This run uses the ASAP7 PDK with modified .lib files. The gates' delay, capacitance and power values were changed, so the results differ from those of the original ASAP7. The other PDK files (.lef, .gds, wire RC) are unchanged.

==> config.mk <==
export PLATFORM = asap7
export DESIGN_NAME = fp_posit_mul_vec
export DESIGN_NICKNAME = d
export VERILOG_FILES = /design/src/rtl/fp_posit_mul_vec.sv
export SDC_FILE = /design/constraint.sdc
export NUM_CORES = 2
export LEC_CHECK = 0
export BUFFER_PORTS_ARGS = -buffer_cell BUFx2_ASAP7_75t_R
export CAP_MARGIN = 20
export CORE_ASPECT_RATIO = 1.25
export CORE_MARGIN = 1
export CORE_UTILIZATION = 40
export CORNER = WC
export CTS_BUF_LIST = BUFx8_ASAP7_75t_R
export CTS_CLUSTER_DIAMETER = 5
export CTS_CLUSTER_SIZE = 8
export DETAILED_ROUTE_END_ITERATION = 16
export GPL_TIMING_DRIVEN = 0
export PLACE_DENSITY_LB_ADDON = 0.25
export SYNTH_ARGS = -nofsm -noshare
export SYNTH_HDL_FRONTEND = slang
export SYNTH_SLANG_ARGS = --single-unit
export WC_NLDM_LIB_FILES = /design/modified/asap7sc7p5t_AO_RVT_SS_nldm_211120.lib /design/modified/asap7sc7p5t_INVBUF_RVT_SS_nldm_220122.lib /design/modified/asap7sc7p5t_OA_RVT_SS_nldm_211120.lib /design/modified/asap7sc7p5t_SIMPLE_RVT_SS_nldm_211120.lib /design/modified/asap7sc7p5t_SEQ_RVT_SS_nldm_220123.lib
==> constraint.sdc <==
# times in ps, capacitances in fF
create_clock -name clk -period 4130 [get_ports clk]
set_input_delay 206.5 -clock clk [delete_from_list [all_inputs] [get_ports clk]]
set_output_delay 206.5 -clock clk [all_outputs]
set_load 0.5 [all_outputs]
==> src/rtl/fp_posit_mul_vec.sv <==
// Multi-lane FP x posit multiplier: broadcast activation, bit-serial posit weights per lane,
// unnormalised sign/scale/product per lane with valid/ready output handshake.

module fp_posit_mul_vec_lane #(
  parameter int MAN_WIDTH = 10,
  parameter int MAX_W     = 16,
  parameter int MAX_ES    = 2,
  parameter int PF        = 13,
  parameter int PW        = 25,
  parameter int SW        = 13,
  parameter int NW        = 5,
  parameter int EW        = 2
) (
  input  logic                 clk,
  input  logic                 rst,
  input  logic                 shift_en,
  input  logic                 first_beat,
  input  logic                 w_bit,
  input  logic                 dec_en,
  input  logic                 mul_en,
  input  logic [NW-1:0]        n,
  input  logic [EW-1:0]        es,
  input  logic                 a_zero,
  input  logic                 a_nar,
  input  logic                 a_sign,
  input  logic signed [SW-1:0] a_exp,
  input  logic [MAN_WIDTH-1:0] a_frac,
  output logic                 sign_out,
  output logic [SW-1:0]        exp_out,
  output logic [PW-1:0]        mant_out,
  output logic                 zero_out,
  output logic                 nar_out
);
  logic [MAX_W-1:0] word;
  logic [MAX_W-1:0] aligned, mag, rem, remf;
  logic [NW-1:0]    run;
  logic             done, rb;
  logic signed [SW-1:0] k, scale_c;
  logic [MAX_ES-1:0] e_v;
  logic [PF-1:0]     frac_c;
  logic p_zero_c, p_nar_c, p_sign_c;

  logic p_zero, p_nar, p_sign;
  logic signed [SW-1:0] p_scale;
  logic [PF-1:0] p_frac;
  logic nar_c, zero_c;

  always_ff @(posedge clk or negedge rst)
    if (!rst) word <= '0;
    else if (shift_en) word <= first_beat ? {{(MAX_W-1){1'b0}}, w_bit} : {word[MAX_W-2:0], w_bit};

  // Word is left-aligned so padding below the n valid bits is zero and cannot
  // extend a regime run of zeros (a nonzero magnitude always has a 1 inside n).
  always_comb begin
    aligned  = word << (NW'(MAX_W) - n);
    p_zero_c = (aligned == '0);
    p_nar_c  = (aligned == {1'b1, {(MAX_W-1){1'b0}}});
    p_sign_c = aligned[MAX_W-1];
    mag      = p_sign_c ? (~aligned + 1'b1) : aligned;
    rb       = mag[MAX_W-2];
    run      = '0;
    done     = 1'b0;
    for (int i = MAX_W-2; i >= 0; i--) begin
      if (!done) begin
        if (mag[i] == rb) run = run + NW'(1);
        else              done = 1'b1;
      end
    end
    k       = rb ? (SW'(run) - SW'(1)) : (SW'(0) - SW'(run));
    rem     = mag << (run + NW'(2));
    e_v     = rem[MAX_W-1 -: MAX_ES] >> (EW'(MAX_ES) - es);
    remf    = rem << es;
    frac_c  = PF'(remf >> (MAX_W - PF));
    scale_c = (k <<< es) + SW'(e_v);
  end

  always_ff @(posedge clk or negedge rst)
    if (!rst) begin
      p_zero <= 1'b0; p_nar <= 1'b0; p_sign <= 1'b0; p_scale <= '0; p_frac <= '0;
    end else if (dec_en) begin
      p_zero <= p_zero_c; p_nar <= p_nar_c; p_sign <= p_sign_c; p_scale <= scale_c; p_frac <= frac_c;
    end

  assign nar_c  = a_nar | p_nar;
  assign zero_c = ~nar_c & (a_zero | p_zero);

  always_ff @(posedge clk or negedge rst)
    if (!rst) begin
      sign_out <= 1'b0; exp_out <= '0; mant_out <= '0; zero_out <= 1'b0; nar_out <= 1'b0;
    end else if (mul_en) begin
      zero_out <= zero_c;
      nar_out  <= nar_c;
      if (nar_c || zero_c) begin
        sign_out <= 1'b0; exp_out <= '0; mant_out <= '0;
      end else begin
        sign_out <= a_sign ^ p_sign;
        exp_out  <= a_exp + p_scale;
        mant_out <= PW'({1'b1, a_frac}) * PW'({1'b1, p_frac});
      end
    end
endmodule

module fp_posit_mul_vec #(
  parameter int ACT_WIDTH = 16,
  parameter int EXP_WIDTH = 5,
  parameter int MAN_WIDTH = 10,
  parameter int NUM_LANES = 4,
  parameter int MAX_W     = 16,
  parameter int MAX_ES    = 2,
  localparam int PF = MAX_W - 3,
  localparam int PW = MAN_WIDTH + PF + 2,
  localparam int SW = EXP_WIDTH + MAX_ES + $clog2(MAX_W) + 2,
  localparam int NW = $clog2(MAX_W + 1),
  localparam int EW = $clog2(MAX_ES + 1)
) (
  input  logic                      clk,
  input  logic                      rst,
  input  logic                      set,
  input  logic [NW-1:0]             precision,
  input  logic [EW-1:0]             es,
  input  logic [ACT_WIDTH-1:0]      act,
  input  logic                      in_valid,
  output logic                      in_ready,
  input  logic [NUM_LANES-1:0]      w,
  output logic                      out_valid,
  input  logic                      out_ready,
  output logic [NUM_LANES-1:0]      sign_out,
  output logic [NUM_LANES*SW-1:0]   exp_out,
  output logic [NUM_LANES*PW-1:0]   mantissa_out,
  output logic [NUM_LANES-1:0]      zero_out,
  output logic [NUM_LANES-1:0]      nar_out
);
  localparam int BIAS = 2**(EXP_WIDTH-1) - 1;

  typedef enum logic [2:0] {IDLE, SHIFT, DECODE, MUL, HOLD} state_t;
  state_t state, state_nx;

  logic [NW-1:0]        n_q, cnt, cnt_nx;
  logic [EW-1:0]        es_q;
  logic [ACT_WIDTH-1:0] act_q;
  logic                 acc, last;

  assign acc    = in_valid & in_ready;
  assign cnt_nx = cnt + NW'(1);
  assign last   = (cnt_nx == n_q);

  always_ff @(posedge clk or negedge rst)
    if (!rst) state <= IDLE;
    else      state <= state_nx;

  always_comb begin
    state_nx  = state;
    in_ready  = 1'b0;
    out_valid = 1'b0;
    case (state)
      IDLE:   begin in_ready = 1'b1; if (in_valid) state_nx = SHIFT; end
      SHIFT:  begin in_ready = 1'b1; if (in_valid && last) state_nx = DECODE; end
      DECODE: state_nx = MUL;
      MUL:    state_nx = HOLD;
      HOLD:   begin out_valid = 1'b1; if (out_ready) state_nx = IDLE; end
      default: state_nx = IDLE;
    endcase
  end

  always_ff @(posedge clk or negedge rst)
    if (!rst) begin
      n_q <= NW'(MAX_W); es_q <= '0; cnt <= '0; act_q <= '0;
    end else begin
      if (state == IDLE && set) begin
        n_q  <= (precision < NW'(3)) ? NW'(3) : (precision > NW'(MAX_W)) ? NW'(MAX_W) : precision;
        es_q <= (es > EW'(MAX_ES)) ? EW'(MAX_ES) : es;
      end
      if (state == IDLE && acc) begin
        cnt   <= NW'(1);
        act_q <= act;
      end else if (state == SHIFT && acc) begin
        cnt <= last ? '0 : cnt_nx;
      end
    end

  // Shared activation decode; subnormals flush to zero.
  logic [EXP_WIDTH-1:0] a_ef;
  logic                 a_zero, a_nar, a_sign;
  logic signed [SW-1:0] a_exp;
  assign a_ef   = act_q[ACT_WIDTH-2 -: EXP_WIDTH];
  assign a_sign = act_q[ACT_WIDTH-1];
  assign a_zero = (a_ef == '0);
  assign a_nar  = (a_ef == '1);
  assign a_exp  = SW'(a_ef) - SW'(BIAS);

  for (genvar g = 0; g < NUM_LANES; g++) begin : g_lane
    fp_posit_mul_vec_lane #(
      .MAN_WIDTH(MAN_WIDTH), .MAX_W(MAX_W), .MAX_ES(MAX_ES),
      .PF(PF), .PW(PW), .SW(SW), .NW(NW), .EW(EW)
    ) u_lane (
      .clk(clk), .rst(rst),
      .shift_en(acc), .first_beat(state == IDLE), .w_bit(w[g]),
      .dec_en(state == DECODE), .mul_en(state == MUL),
      .n(n_q), .es(es_q),
      .a_zero(a_zero), .a_nar(a_nar), .a_sign(a_sign), .a_exp(a_exp),
      .a_frac(act_q[MAN_WIDTH-1:0]),
      .sign_out(sign_out[g]), .exp_out(exp_out[g*SW +: SW]),
      .mant_out(mantissa_out[g*PW +: PW]),
      .zero_out(zero_out[g]), .nar_out(nar_out[g])
    );
  end
endmodule
==> asap7_excerpts/config.mk <==
# From asap7/config.mk (excerpt)
# The design's config.mk overrides what is set with ?=.
export DONT_USE_CELLS          = *x1p*_ASAP7* *xp*_ASAP7*
export DONT_USE_CELLS          += SDF* ICG*
export MIN_ROUTING_LAYER       ?= M2
export MIN_CLK_ROUTING_LAYER   ?= M4
export MAX_ROUTING_LAYER       ?= M7
==> asap7_excerpts/tech.lef <==
# From asap7/lef/asap7_tech_1x_201209.lef (excerpt)
LAYER M2
  TYPE ROUTING ;
  DIRECTION HORIZONTAL ;
  WIDTH 0.018 ;
  PITCH 0.045 0.036 ;
END M2
LAYER M3
  TYPE ROUTING ;
  DIRECTION VERTICAL ;
  PITCH 0.036 ;
  WIDTH 0.018 ;
END M3
LAYER M4
  TYPE ROUTING ;
  DIRECTION HORIZONTAL ;
  PITCH 0.048 ;
  WIDTH 0.024 ;
END M4
LAYER M5
  TYPE ROUTING ;
  DIRECTION VERTICAL ;
  PITCH 0.048 ;
  WIDTH 0.024 ;
END M5
LAYER M6
  TYPE ROUTING ;
  DIRECTION HORIZONTAL ;
  PITCH 0.064 ;
  WIDTH 0.032 ;
END M6
LAYER M7
  TYPE ROUTING ;
  DIRECTION VERTICAL ;
  PITCH 0.064 ;
  WIDTH 0.032 ;
  TYPE ROUTING ;
  DIRECTION VERTICAL ;
END M7
# From asap7/lef/asap7sc7p5t_28_R_1x_220121a.lef (excerpt)
SITE asap7sc7p5t
  CLASS CORE ;
  SIZE 0.054 BY 0.270 ;
END asap7sc7p5t
==> asap7_excerpts/setRC.tcl <==
# From asap7/setRC.tcl (excerpt)
# Resistance in kohm and capacitance in fF, per um of wire. Final timing uses extracted values instead.
set_layer_rc -layer M2 -resistance 4.62311E-02 -capacitance 1.84542E-01
set_layer_rc -layer M3 -resistance 3.63251E-02 -capacitance 1.53955E-01
set_layer_rc -layer M4 -resistance 2.03083E-02 -capacitance 1.89434E-01
set_layer_rc -layer M5 -resistance 1.93005E-02 -capacitance 1.71593E-01
set_layer_rc -layer M6 -resistance 1.18619E-02 -capacitance 1.76146E-01
set_layer_rc -layer M7 -resistance 1.25311E-02 -capacitance 1.47030E-01
set_wire_rc -signal -resistance 3.23151E-02 -capacitance 1.73323E-01
set_wire_rc -clock -resistance 5.13971E-02 -capacitance 1.44549E-01
==> asap7_excerpts/modified/cells.lib <==
/* modified .lib: these are not the original PDK's values */
/* Excerpt of the modified library that the flow read. It holds, for a selection of cell families,
   the type with the most instances after synthesis. It also covers part of the worst setup path
   after synthesis. Some of that path's arcs have their delay table, with only the index points near
   the path's slews and loads. Of an arc's conditions, only those that set its delay on the path are
   kept. Further tables are examples, with their first few index points only. All files have the
   units and conditions of the first. Other cells, attributes and tables are omitted. */
/* /design/modified/asap7sc7p5t_AO_RVT_SS_nldm_211120.lib (modified) */
library (asap7sc7p5t_AO_RVT_SS_nldm_211120) {
  delay_model : table_lookup;
  capacitive_load_unit (1,ff);
  leakage_power_unit : "1pW";
  time_unit : "1ps";
  voltage_unit : "1V";
  nom_voltage : 0.63;
  lu_table_template (delay_template_7x7_x1) {
    variable_1 : input_net_transition;
    variable_2 : total_output_net_capacitance;
  }
  cell (AO21x1_ASAP7_75t_R) {
    area : 0.08748;
    leakage_power () {
      value : 1260.5;
    }
    pin (Y) {
      direction : output;
      function : "(A1 * A2) + (B)";
      timing () {
        related_pin : "A2";
        timing_sense : positive_unate;
        timing_type : combinational;
        cell_rise (delay_template_7x7_x1) {
          index_1 ("10, 20, 40");
          index_2 ("0.72, 1.44");
          values ( \
            "24.6511, 29.6088", \
            "27.7633, 32.7106", \
            "33.0606, 38.0537" \
          );
        }
      }
    }
    pin (A1) {
      direction : input;
      capacitance : 0.499071;
    }
    pin (A2) {
      direction : input;
      capacitance : 0.512404;
    }
    pin (B) {
      direction : input;
      capacitance : 0.513267;
    }
  }
}
/* /design/modified/asap7sc7p5t_INVBUF_RVT_SS_nldm_220122.lib (modified) */
library (asap7sc7p5t_INVBUF_RVT_SS_nldm_211120) {
  lu_table_template (delay_template_7x7_x1) {
    variable_1 : input_net_transition;
    variable_2 : total_output_net_capacitance;
  }
  cell (BUFx2_ASAP7_75t_R) {
    area : 0.0729;
    leakage_power () {
      value : 1508.72;
    }
    pin (Y) {
      direction : output;
      function : "A";
      timing () {
        related_pin : "A";
        timing_sense : positive_unate;
        timing_type : combinational;
        cell_rise (delay_template_7x7_x1) {
          index_1 ("10, 20, 40, 80, 160");
          index_2 ("2.88, 5.76, 11.52");
          values ( \
            "17.7103, 23.0646, 33.5723", \
            "19.6954, 25.1103, 35.5768", \
            "23.5177, 28.9377, 39.3571", \
            "29.3084, 34.7994, 45.2924", \
            "37.3558, 42.8886, 53.4447" \
          );
        }
      }
    }
    pin (A) {
      direction : input;
      capacitance : 0.62806;
    }
  }
  cell (INVx1_ASAP7_75t_R) {
    area : 0.04374;
    leakage_power () {
      value : 417.223;
    }
    pin (Y) {
      direction : output;
      function : "!A";
      timing () {
        related_pin : "A";
        timing_sense : negative_unate;
        timing_type : combinational;
        cell_rise (delay_template_7x7_x1) {
          index_1 ("10, 20, 40");
          index_2 ("0.72, 1.44");
          values ( \
            "8.0768, 11.3333", \
            "10.4949, 13.8199", \
            "13.9157, 18.5101" \
          );
        }
      }
    }
    pin (A) {
      direction : input;
      capacitance : 0.677156;
    }
  }
}
/* /design/modified/asap7sc7p5t_OA_RVT_SS_nldm_211120.lib (modified) */
library (asap7sc7p5t_OA_RVT_SS_nldm_211120) {
  lu_table_template (delay_template_7x7_x1) {
    variable_1 : input_net_transition;
    variable_2 : total_output_net_capacitance;
  }
  cell (OA211x2_ASAP7_75t_R) {
    area : 0.11664;
    leakage_power () {
      value : 1279.49;
    }
    pin (Y) {
      direction : output;
      function : "(A1 * B * C) + (A2 * B * C)";
      timing () {
        related_pin : "A1";
        timing_sense : positive_unate;
        timing_type : combinational;
        cell_rise (delay_template_7x7_x1) {
          index_1 ("5, 10, 20");
          index_2 ("1.44, 2.88");
          values ( \
            "20.052, 23.51", \
            "20.7873, 24.2368", \
            "22.3568, 25.8164" \
          );
        }
      }
    }
    pin (A1) {
      direction : input;
      capacitance : 0.601849;
    }
    pin (A2) {
      direction : input;
      capacitance : 0.640266;
    }
    pin (B) {
      direction : input;
      capacitance : 0.485373;
    }
    pin (C) {
      direction : input;
      capacitance : 0.498957;
    }
  }
}
/* /design/modified/asap7sc7p5t_SIMPLE_RVT_SS_nldm_211120.lib (modified) */
library (asap7sc7p5t_SIMPLE_RVT_SS_nldm_211120) {
  lu_table_template (delay_template_7x7_x1) {
    variable_1 : input_net_transition;
    variable_2 : total_output_net_capacitance;
  }
  power_lut_template (power_template_7x7_x1) {
    variable_1 : input_transition_time;
    variable_2 : total_output_net_capacitance;
  }
  cell (AND2x2_ASAP7_75t_R) {
    area : 0.08748;
    leakage_power () {
      value : 1196.98;
    }
    pin (Y) {
      direction : output;
      function : "(A * B)";
    }
    pin (A) {
      direction : input;
      capacitance : 0.402746;
    }
    pin (B) {
      direction : input;
      capacitance : 0.441349;
    }
  }
  cell (AND4x1_ASAP7_75t_R) {
    area : 0.10206;
    pin (Y) {
      direction : output;
      function : "(A * B * C * D)";
      timing () {
        related_pin : "C";
        timing_sense : positive_unate;
        timing_type : combinational;
        cell_rise (delay_template_7x7_x1) {
          index_1 ("10, 20");
          index_2 ("0.72, 1.44");
          values ( \
            "40.3633, 46.3758", \
            "42.2681, 48.2684" \
          );
        }
      }
    }
    pin (A) {
      direction : input;
      capacitance : 0.497755;
    }
    pin (B) {
      direction : input;
      capacitance : 0.459847;
    }
    pin (C) {
      direction : input;
      capacitance : 0.456578;
    }
    pin (D) {
      direction : input;
      capacitance : 0.473833;
    }
  }
  cell (FAx1_ASAP7_75t_R) {
    area : 0.20412;
    leakage_power () {
      value : 2471.7;
    }
    pin (CON) {
      direction : output;
      function : "(!A * !B) + (!A * !CI) + (!B * !CI)";
      timing () {
        related_pin : "B";
        timing_sense : negative_unate;
        timing_type : combinational;
        when : "(!A * CI)";
        cell_rise (delay_template_7x7_x1) {
          index_1 ("40, 80");
          index_2 ("0.72, 1.44, 2.88, 5.76");
          values ( \
            "40.8561, 50.3263, 68.8146, 105.285", \
            "51.9548, 62.7925, 81.2396, 117.522" \
          );
        }
      }
      internal_power () {
        related_pin : "CI";
        when : "(!A * B)";
        rise_power (power_template_7x7_x1) {
          index_1 ("5, 10, 20");
          index_2 ("0.72, 1.44");
          values ( \
            "0.121383, 0.121815", \
            "0.120643, 0.12139", \
            "0.118763, 0.119694" \
          );
        }
      }
    }
    pin (SN) {
      direction : output;
      function : "(A * B * !CI) + (A * !B * CI) + (!A * B * CI) + (!A * !B * !CI)";
    }
    pin (A) {
      direction : input;
      capacitance : 2.0177;
    }
    pin (B) {
      direction : input;
      capacitance : 2.20772;
    }
    pin (CI) {
      direction : input;
      capacitance : 1.67532;
    }
  }
  cell (NAND2x1_ASAP7_75t_R) {
    area : 0.08748;
    leakage_power () {
      value : 815.92;
    }
    pin (Y) {
      direction : output;
      function : "(!A) + (!B)";
      timing () {
        related_pin : "A";
        timing_sense : negative_unate;
        timing_type : combinational;
        cell_rise (delay_template_7x7_x1) {
          index_1 ("5, 10");
          index_2 ("0.72, 1.44");
          values ( \
            "14.0395, 18.4912", \
            "15.5816, 20.0715" \
          );
        }
      }
    }
    pin (A) {
      direction : input;
      capacitance : 0.971144;
    }
    pin (B) {
      direction : input;
      capacitance : 0.970666;
    }
  }
  cell (NOR2x1_ASAP7_75t_R) {
    area : 0.08748;
    leakage_power () {
      value : 757.417;
    }
    pin (Y) {
      direction : output;
      function : "(!A * !B)";
      timing () {
        related_pin : "A";
        timing_sense : negative_unate;
        timing_type : combinational;
        cell_rise (delay_template_7x7_x1) {
          index_1 ("20, 40, 80");
          index_2 ("0.72, 1.44, 2.88");
          values ( \
            "15.4578, 19.4223, 27.2282", \
            "18.7284, 23.4431, 31.6442", \
            "22.5592, 28.5418, 38.3545" \
          );
        }
      }
      internal_power () {
        related_pin : "B";
        rise_power (power_template_7x7_x1) {
          index_1 ("5, 10");
          index_2 ("0.72, 1.44, 2.88");
          values ( \
            "0.105647, 0.107185, 0.108029", \
            "0.102815, 0.104659, 0.106202" \
          );
        }
      }
    }
    pin (A) {
      direction : input;
      capacitance : 0.893195;
    }
    pin (B) {
      direction : input;
      capacitance : 0.907871;
    }
  }
  cell (OR3x1_ASAP7_75t_R) {
    area : 0.08748;
    leakage_power () {
      value : 1165.69;
    }
    pin (Y) {
      direction : output;
      function : "(A) + (B) + (C)";
      timing () {
        related_pin : "A";
        timing_sense : positive_unate;
        timing_type : combinational;
        cell_rise (delay_template_7x7_x1) {
          index_1 ("10, 20");
          index_2 ("0.72, 1.44, 2.88");
          values ( \
            "13.8574, 17.092, 23.2888", \
            "16.1544, 19.3719, 25.4983" \
          );
        }
      }
    }
    pin (A) {
      direction : input;
      capacitance : 0.565654;
    }
    pin (B) {
      direction : input;
      capacitance : 0.52623;
    }
    pin (C) {
      direction : input;
      capacitance : 0.526767;
    }
  }
  cell (TIEHIx1_ASAP7_75t_R) {
    area : 0.04374;
    leakage_power () {
      value : 0.744823;
    }
    pin (H) {
      direction : output;
      function : "1";
    }
  }
  cell (XNOR2x2_ASAP7_75t_R) {
    area : 0.16038;
    leakage_power () {
      value : 2164.77;
    }
    pin (Y) {
      direction : output;
      function : "(A * B) + (!A * !B)";
    }
    pin (A) {
      direction : input;
      capacitance : 1.01948;
    }
    pin (B) {
      direction : input;
      capacitance : 0.970434;
    }
  }
  cell (XOR2x2_ASAP7_75t_R) {
    area : 0.16038;
    pin (Y) {
      direction : output;
      function : "(A * !B) + (!A * B)";
      timing () {
        related_pin : "A";
        timing_sense : negative_unate;
        timing_type : combinational;
        when : "B";
        cell_rise (delay_template_7x7_x1) {
          index_1 ("40, 80");
          index_2 ("1.44, 2.88, 5.76");
          values ( \
            "48.679, 53.648, 62.225", \
            "56.1005, 61.0658, 69.6775" \
          );
        }
      }
    }
    pin (A) {
      direction : input;
      capacitance : 0.957398;
    }
    pin (B) {
      direction : input;
      capacitance : 1.01831;
    }
  }
}
/* /design/modified/asap7sc7p5t_SEQ_RVT_SS_nldm_220123.lib (modified) */
library (asap7sc7p5t_SEQ_RVT_SS_nldm_220123) {
  lu_table_template (delay_template_7x7) {
    variable_1 : input_net_transition;
    variable_2 : total_output_net_capacitance;
  }
  power_lut_template (passive_power_template_7x1) {
    variable_1 : input_transition_time;
  }
  cell (DFFASRHQNx1_ASAP7_75t_R) {
    area : 0.37908;
    leakage_power () {
      value : 3123.42;
    }
    pin (QN) {
      direction : output;
      function : "IQN";
      timing () {
        related_pin : "CLK";
        timing_sense : non_unate;
        timing_type : rising_edge;
        cell_rise (delay_template_7x7) {
          index_1 ("5, 10");
          index_2 ("5.76, 11.52");
          values ( \
            "85.9241, 113.855", \
            "87.2575, 115.191" \
          );
        }
      }
    }
    pin (CLK) {
      direction : input;
      capacitance : 0.407943;
      internal_power () {
        when : "(!D * !RESETN * !SETN * !QN)";
        rise_power (passive_power_template_7x1) {
          index_1 ("5, 10");
          values ( \
            "0.123115, 0.122204" \
          );
        }
      }
    }
    pin (D) {
      direction : input;
      capacitance : 0.496142;
    }
    pin (RESETN) {
      direction : input;
      capacitance : 0.661783;
    }
    pin (SETN) {
      direction : input;
      capacitance : 0.964825;
    }
    ff (IQN,IQNN) {
      clear : "!SETN";
      clocked_on : "CLK";
      next_state : "!D";
      preset : "!RESETN";
    }
  }
}
Results with the modified .lib:
* The excerpt's cells in the synthesized netlist *
cells by type
  library cell                   count  total area (µm²)
  INVx1                          865    37.835
  NOR2x1                         531    46.452
  FAx1                           462    94.303
  BUFx2                          380    27.702
  DFFASRHQNx1                    352    133.436
  AO21x1                         312    27.294
  XNOR2x2                        267    42.821
  OR3x1                          264    23.095
  OA211x2                        217    25.311
  AND2x2                         185    16.184
  NAND2x1                        147    12.860
  XOR2x2                         132    21.170
  AND4x1                         46     4.695
  TIEHIx1                        1      0.044
  types not in the excerpt (46)  1513   180.923
  total                          5674   694.125

* Slew, load and delay along the worst setup path after synthesis *
Ideal clock, no wire load.

start of the path
  kind = reg2reg
  launch clock arrival = 0.0 ps

arcs
  library cell    pins       transitions   slew at the input (ps)  load (fF)  cell delay (ps)
  DFFASRHQNx1     CLK to QN  rise to rise  0.0                     8.70       98.8
  BUFx2           A to Y     rise to rise  101.0                   6.65       38.5
  BUFx2           A to Y     rise to rise  30.4                    5.13       25.9
  BUFx2           A to Y     rise to rise  23.6                    6.28       26.7
  BUFx2           A to Y     rise to rise  28.0                    8.67       31.9
  NOR2x1          A to Y     rise to fall  37.4                    1.68       24.0
  FAx1            CI to SN   fall to fall  24.7                    1.85       95.3
  NOR2x1          A to Y     fall to rise  68.3                    2.21       32.0
  FAx1            B to SN    rise to fall  38.9                    1.85       100.2
  XOR2x2          A to Y     fall to rise  68.4                    1.67       54.7
  FAx1            CI to SN   rise to fall  19.3                    2.21       104.5
  FAx1            B to CON   fall to rise  77.5                    1.67       65.0
  [7 not listed]  -          -             -                       -          -
  MAJx2           C to Y     fall to fall  24.9                    1.06       45.0
  MAJx2           C to Y     fall to fall  20.0                    2.08       47.5
  MAJx2           C to Y     fall to fall  25.1                    1.06       45.0
  MAJx2           C to Y     fall to fall  19.8                    3.95       53.7
  MAJx2           C to Y     fall to fall  32.1                    0.68       45.5
  INVx1           A to Y     fall to rise  18.6                    0.47       9.0
  AO221x1         B1 to Y    rise to rise  9.3                     1.53       39.2
  AO21x1          A2 to Y    rise to rise  30.7                    0.36       28.1
  AO22x1          B1 to Y    rise to rise  12.3                    2.08       39.5
  MAJx2           C to Y     rise to rise  36.3                    1.32       40.9
  AND4x1          C to Y     rise to rise  18.9                    0.57       40.8
  OR3x1           A to Y     rise to rise  19.2                    0.50       15.0

at the end point
  data arrival time = 1493.7 ps
  data required time = 4106.6 ps
  path slack = 2612.8 ps

Results with the modified .lib:
==> impl_metrics.json <==
{
  "synth_top_area_share_pct": 19.2,
  "period_needed_ps": 1703,
  "slowest_stage": "DFFASRHQNx1_ASAP7_75t_R",
  "most_frequent_cell_on_the_critical_path": "MAJx2_ASAP7_75t_R",
  "grt_max_degree": 111,
  "wl_per_cell_um": 3.14,
  "ys.warnings.count": 1,
  "timing.setup.tns_ps": 0,
  "syn_avg_cell_area_sq_um": 0.122,
  "top_level_ports": 198,
  "cts.root.buffer_cell": "BUFx8_ASAP7_75t_R",
  "drt-m2-wl_mm": 6.52,
  "placeable_core_region_sq_um": 1730,
  "end_kind": "flop",
  "post_route_cells_drive_above_1_share_pct": 34.6,
  "grt.total_usage_pct": 13.2,
  "finish.net_count": 6791,
  "nFillCells": 9069,
  "detail_route.iter0.violations": 1236,
  "synth.cell_area_sq_um": 694,
  "status": "finished, final reports clean",
  "cts_buffers": 67,
  "post_synthesis_cell_type_with_the_largest_combined_area": "DFFASRHQNx1_ASAP7_75t_R",
  "async_flop_share_pct": 100,
  "multiInputGateArea_sq_um": 492,
  "cts-hold-fix-buffers": 0,
  "worst-path-max-fanout": 10,
  "initial_core_util_pct": 40.2,
  "timing.final.setup_violations": 0,
  "drc": 0,
  "clock.fmax_ghz": 0.587,
  "post_synth_num_cell_types": 60,
  "cp.arrival_ps": 1754,
  "areaGrowthSynthToFinish_pct": 8.65,
  "drv_slew": 0,
  "antennaDiodeCount": 0,
  "timing.clock.skew_ps": 7.24,
  "insertion_delay_ps": 79,
  "rows": 172,
  "dr_total_vias": 54800,
  "ys.flop_type": "DFFASRHQNx1_ASAP7_75t_R",
  "rr_startpoint": "act_q[2]$_DFFE_PN0P_",
  "worst_hold_path_class": "reg -> reg",
  "layout.area.seq_sq_um": 133,
  "post_syn_instances": 5674,
  "die_w_um": 39.3,
  "m4_length_mm": 2.22,
  "detailedRoute.firstPassIterationCount": 5,
  "startpoint": "act_q[2]$_DFFE_PN0P_",
  "critical_path_class": "reg -> reg",
  "setup_slack_ps": 2427,
  "remaining_antenna_violation_count": 0,
  "dieHeight_um": 48.6,
  "final_cell_area_sq_um": 754,
  "tritoncts_clock_tree": "done",
  "io_buffers": 197,
  "cts_repair_resize_count": 0,
  "ys_seq_area_share_pct": 19.2,
  "yosys_register_bits": 352,
  "grt_pass1_vias": 49100,
  "synth_area_leaders": "DFFASRHQNx1_ASAP7_75t_R, FAx1_ASAP7_75t_R, NOR2x1_ASAP7_75t_R",
  "slew-limit-headroom_pct": 18.3,
  "globalRouteOverflowTotal": 0,
  "postCtsSetupRepairBufs": 0,
  "final.period_utilization_pct": 41.2,
  "yosysMostFrequentCell": "INVx1_ASAP7_75t_R",
  "wirelength_mm": 21.3,
  "detailroute.wirelength.m3_mm": 11.5,
  "via_per_inst": 8.09,
  "worstSetupStartpointType": "flop",
  "h_tree_levels": 3,
  "max_slew.worst_pin.slew_ps": 261,
  "routability_cong": 0.669,
  "clkSinkCount": 352,
  "timing.critical_path.slowest_cell_delay_ps": 125,
  "die_area_sq_um": 1910,
  "placed_area_sq_um": 738,
  "grt_first_pass_wirelength_mm": 30.7,
  "synth.top_cells.by_count": "INVx1_ASAP7_75t_R, NOR2x1_ASAP7_75t_R, FAx1_ASAP7_75t_R",
  "cp.required_ps": 4181,
  "cts.reportedPaths.clkPinSlew_ps": 11,
  "detailedPlace.worstSlack_ps": 2440,
  "timing.hold.worst.start": "g_lane[0].u_lane.word[15]$_DFFE_PN0P_",
  "report.final.hold_viol_count": 0,
  "drv.max_cap_violation_count": 0,
  "dp.final_hpwl_mm": 17.8,
  "rsz_0062_raised_after_global_routing": "no",
  "ctsLongestPathBuffers": 3
}
stage by stage:
| stage | utilization, % | cells | hold WS (ps) |
|---|---|---|---|
| 2_1_floorplan | - | 6025 | 54.2 |
| 3_3_place_gp | 42.6 | 6653 | 56.1 |
| 3_5_place_dp | 42.7 | 6659 | 56.3 |
| 4_1_cts | 43.6 | 6767 | 56.3 |
| 5_1_grt | 43.6 | 6767 | 58.0 |
| 6_report | 43.6 | 6767 | 56.2 |
worst paths after layout:
check / endpoint / slack, ps / cells past startpoint
worst max register to register: g_lane[2].u_lane.mant_out[23]$_DFFE_PN0P_ / 2427 / 30
max in group asynchronous: n_q[4]$_DFFE_PN1P_ / 3771 / 2
worst min-delay path: g_lane[0].u_lane.word[15]$_DFFE_PN0P_ / 56 / 1
min in group asynchronous: g_lane[2].u_lane.mant_out[18]$_DFFE_PN0P_ / 135 / 1
worst min register to register: g_lane[0].u_lane.word[15]$_DFFE_PN0P_ / 56 / 1
worst max-delay path: g_lane[2].u_lane.mant_out[23]$_DFFE_PN0P_ / 2427 / 30
area by class of cell:
class | instances | area share, %
tie | 352 | 2.04
clock inverter | 41 | 0.526
sequential | 352 | 17.7
multi-input combinational | 4045 | 65.2
tap | 431 | 1.67
clock buffer | 67 | 1.55
buffer | 410 | 4.11
inverter | 866 | 5.03
timing repair buffer | 203 | 2.17
cells by family after synthesis:
| kind of cell | Yosys count | synth area share, % |
|---|---|---|
| flops | 352 | 19.2 |
| xor+xnor | 406 | 9.40 |
| fa+ha+maj | 567 | 15.6 |
| compound gates | 1345 | 23.0 |
| buf+inv | 1276 | 9.92 |
| other cells | 1 | 0.00630 |
| simple gates | 1727 | 22.8 |
worst max-delay path: cells and delay by family (launching register included):
family | cells | cell delay (ps)
buffers and inverters | 5 | 182
xor gates and xnor gates | 1 | 59
and+or+nand+nor | 4 | 127
AOI/OAI and AO/OA | 3 | 113
adders and majority gates | 17 | 1048
DFF | 1 | 125
cell usage in the layout, fill, tap and decap left out, types with 18 or more instances in the layout:
| cell type | count |
|---|---|
| AND2x2_ASAP7_75t_R | 185 |
| AND3x1_ASAP7_75t_R | 125 |
| AND4x1_ASAP7_75t_R | 46 |
| AO21x1_ASAP7_75t_R | 312 |
| AO221x1_ASAP7_75t_R | 38 |
| AO22x1_ASAP7_75t_R | 131 |
| AO32x1_ASAP7_75t_R | 53 |
| AOI211x1_ASAP7_75t_R | 30 |
| AOI21x1_ASAP7_75t_R | 66 |
| AOI22x1_ASAP7_75t_R | 27 |
| BUFx2_ASAP7_75t_R | 576 |
| BUFx3_ASAP7_75t_R | 18 |
| BUFx8_ASAP7_75t_R | 68 |
| DFFASRHQNx1_ASAP7_75t_R | 352 |
| FAx1_ASAP7_75t_R | 462 |
| INVx1_ASAP7_75t_R | 877 |
| MAJx2_ASAP7_75t_R | 105 |
| NAND2x1_ASAP7_75t_R | 147 |
| NAND3x1_ASAP7_75t_R | 18 |
| NOR2x1_ASAP7_75t_R | 531 |
| NOR3x1_ASAP7_75t_R | 19 |
| OA211x2_ASAP7_75t_R | 217 |
| OA21x2_ASAP7_75t_R | 186 |
| OA22x2_ASAP7_75t_R | 26 |
| OAI21x1_ASAP7_75t_R | 112 |
| OAI22x1_ASAP7_75t_R | 53 |
| OR2x2_ASAP7_75t_R | 263 |
| OR3x1_ASAP7_75t_R | 264 |
| OR4x1_ASAP7_75t_R | 76 |
| OR5x1_ASAP7_75t_R | 20 |
| TIEHIx1_ASAP7_75t_R | 352 |
| XNOR2x2_ASAP7_75t_R | 267 |
| XOR2x2_ASAP7_75t_R | 132 |
per-layer routing:
| metal | global-route usage [%] | share of wire [%] | up-vias |
|---|---|---|---|
| M1 | - | - | 18800 |
| M2 | 26.7 | 31 | 31600 |
| M3 | 29.9 | 54 | 3821 |
| M4 | 3.04 | 10 | 558 |
| M5 | 4.06 | 4.7 | 8 |
| M6 | 0 | 0.0094 | 2 |
| M7 | 0 | 0 | - |
state kept, by name, indices dropped and copies added, names as in the netlist, 5 cells and up:
signal                  cells
g_lane.u_lane.mant_out    100
g_lane.u_lane.word         64
g_lane.u_lane.p_frac       52
g_lane.u_lane.exp_out      49
g_lane.u_lane.p_scale      32
act_q                      16
cnt                         5
n_q                         5
Power is not shown: default switching activity piles up to over one toggle a cycle in this logic, so the estimate is an artifact.
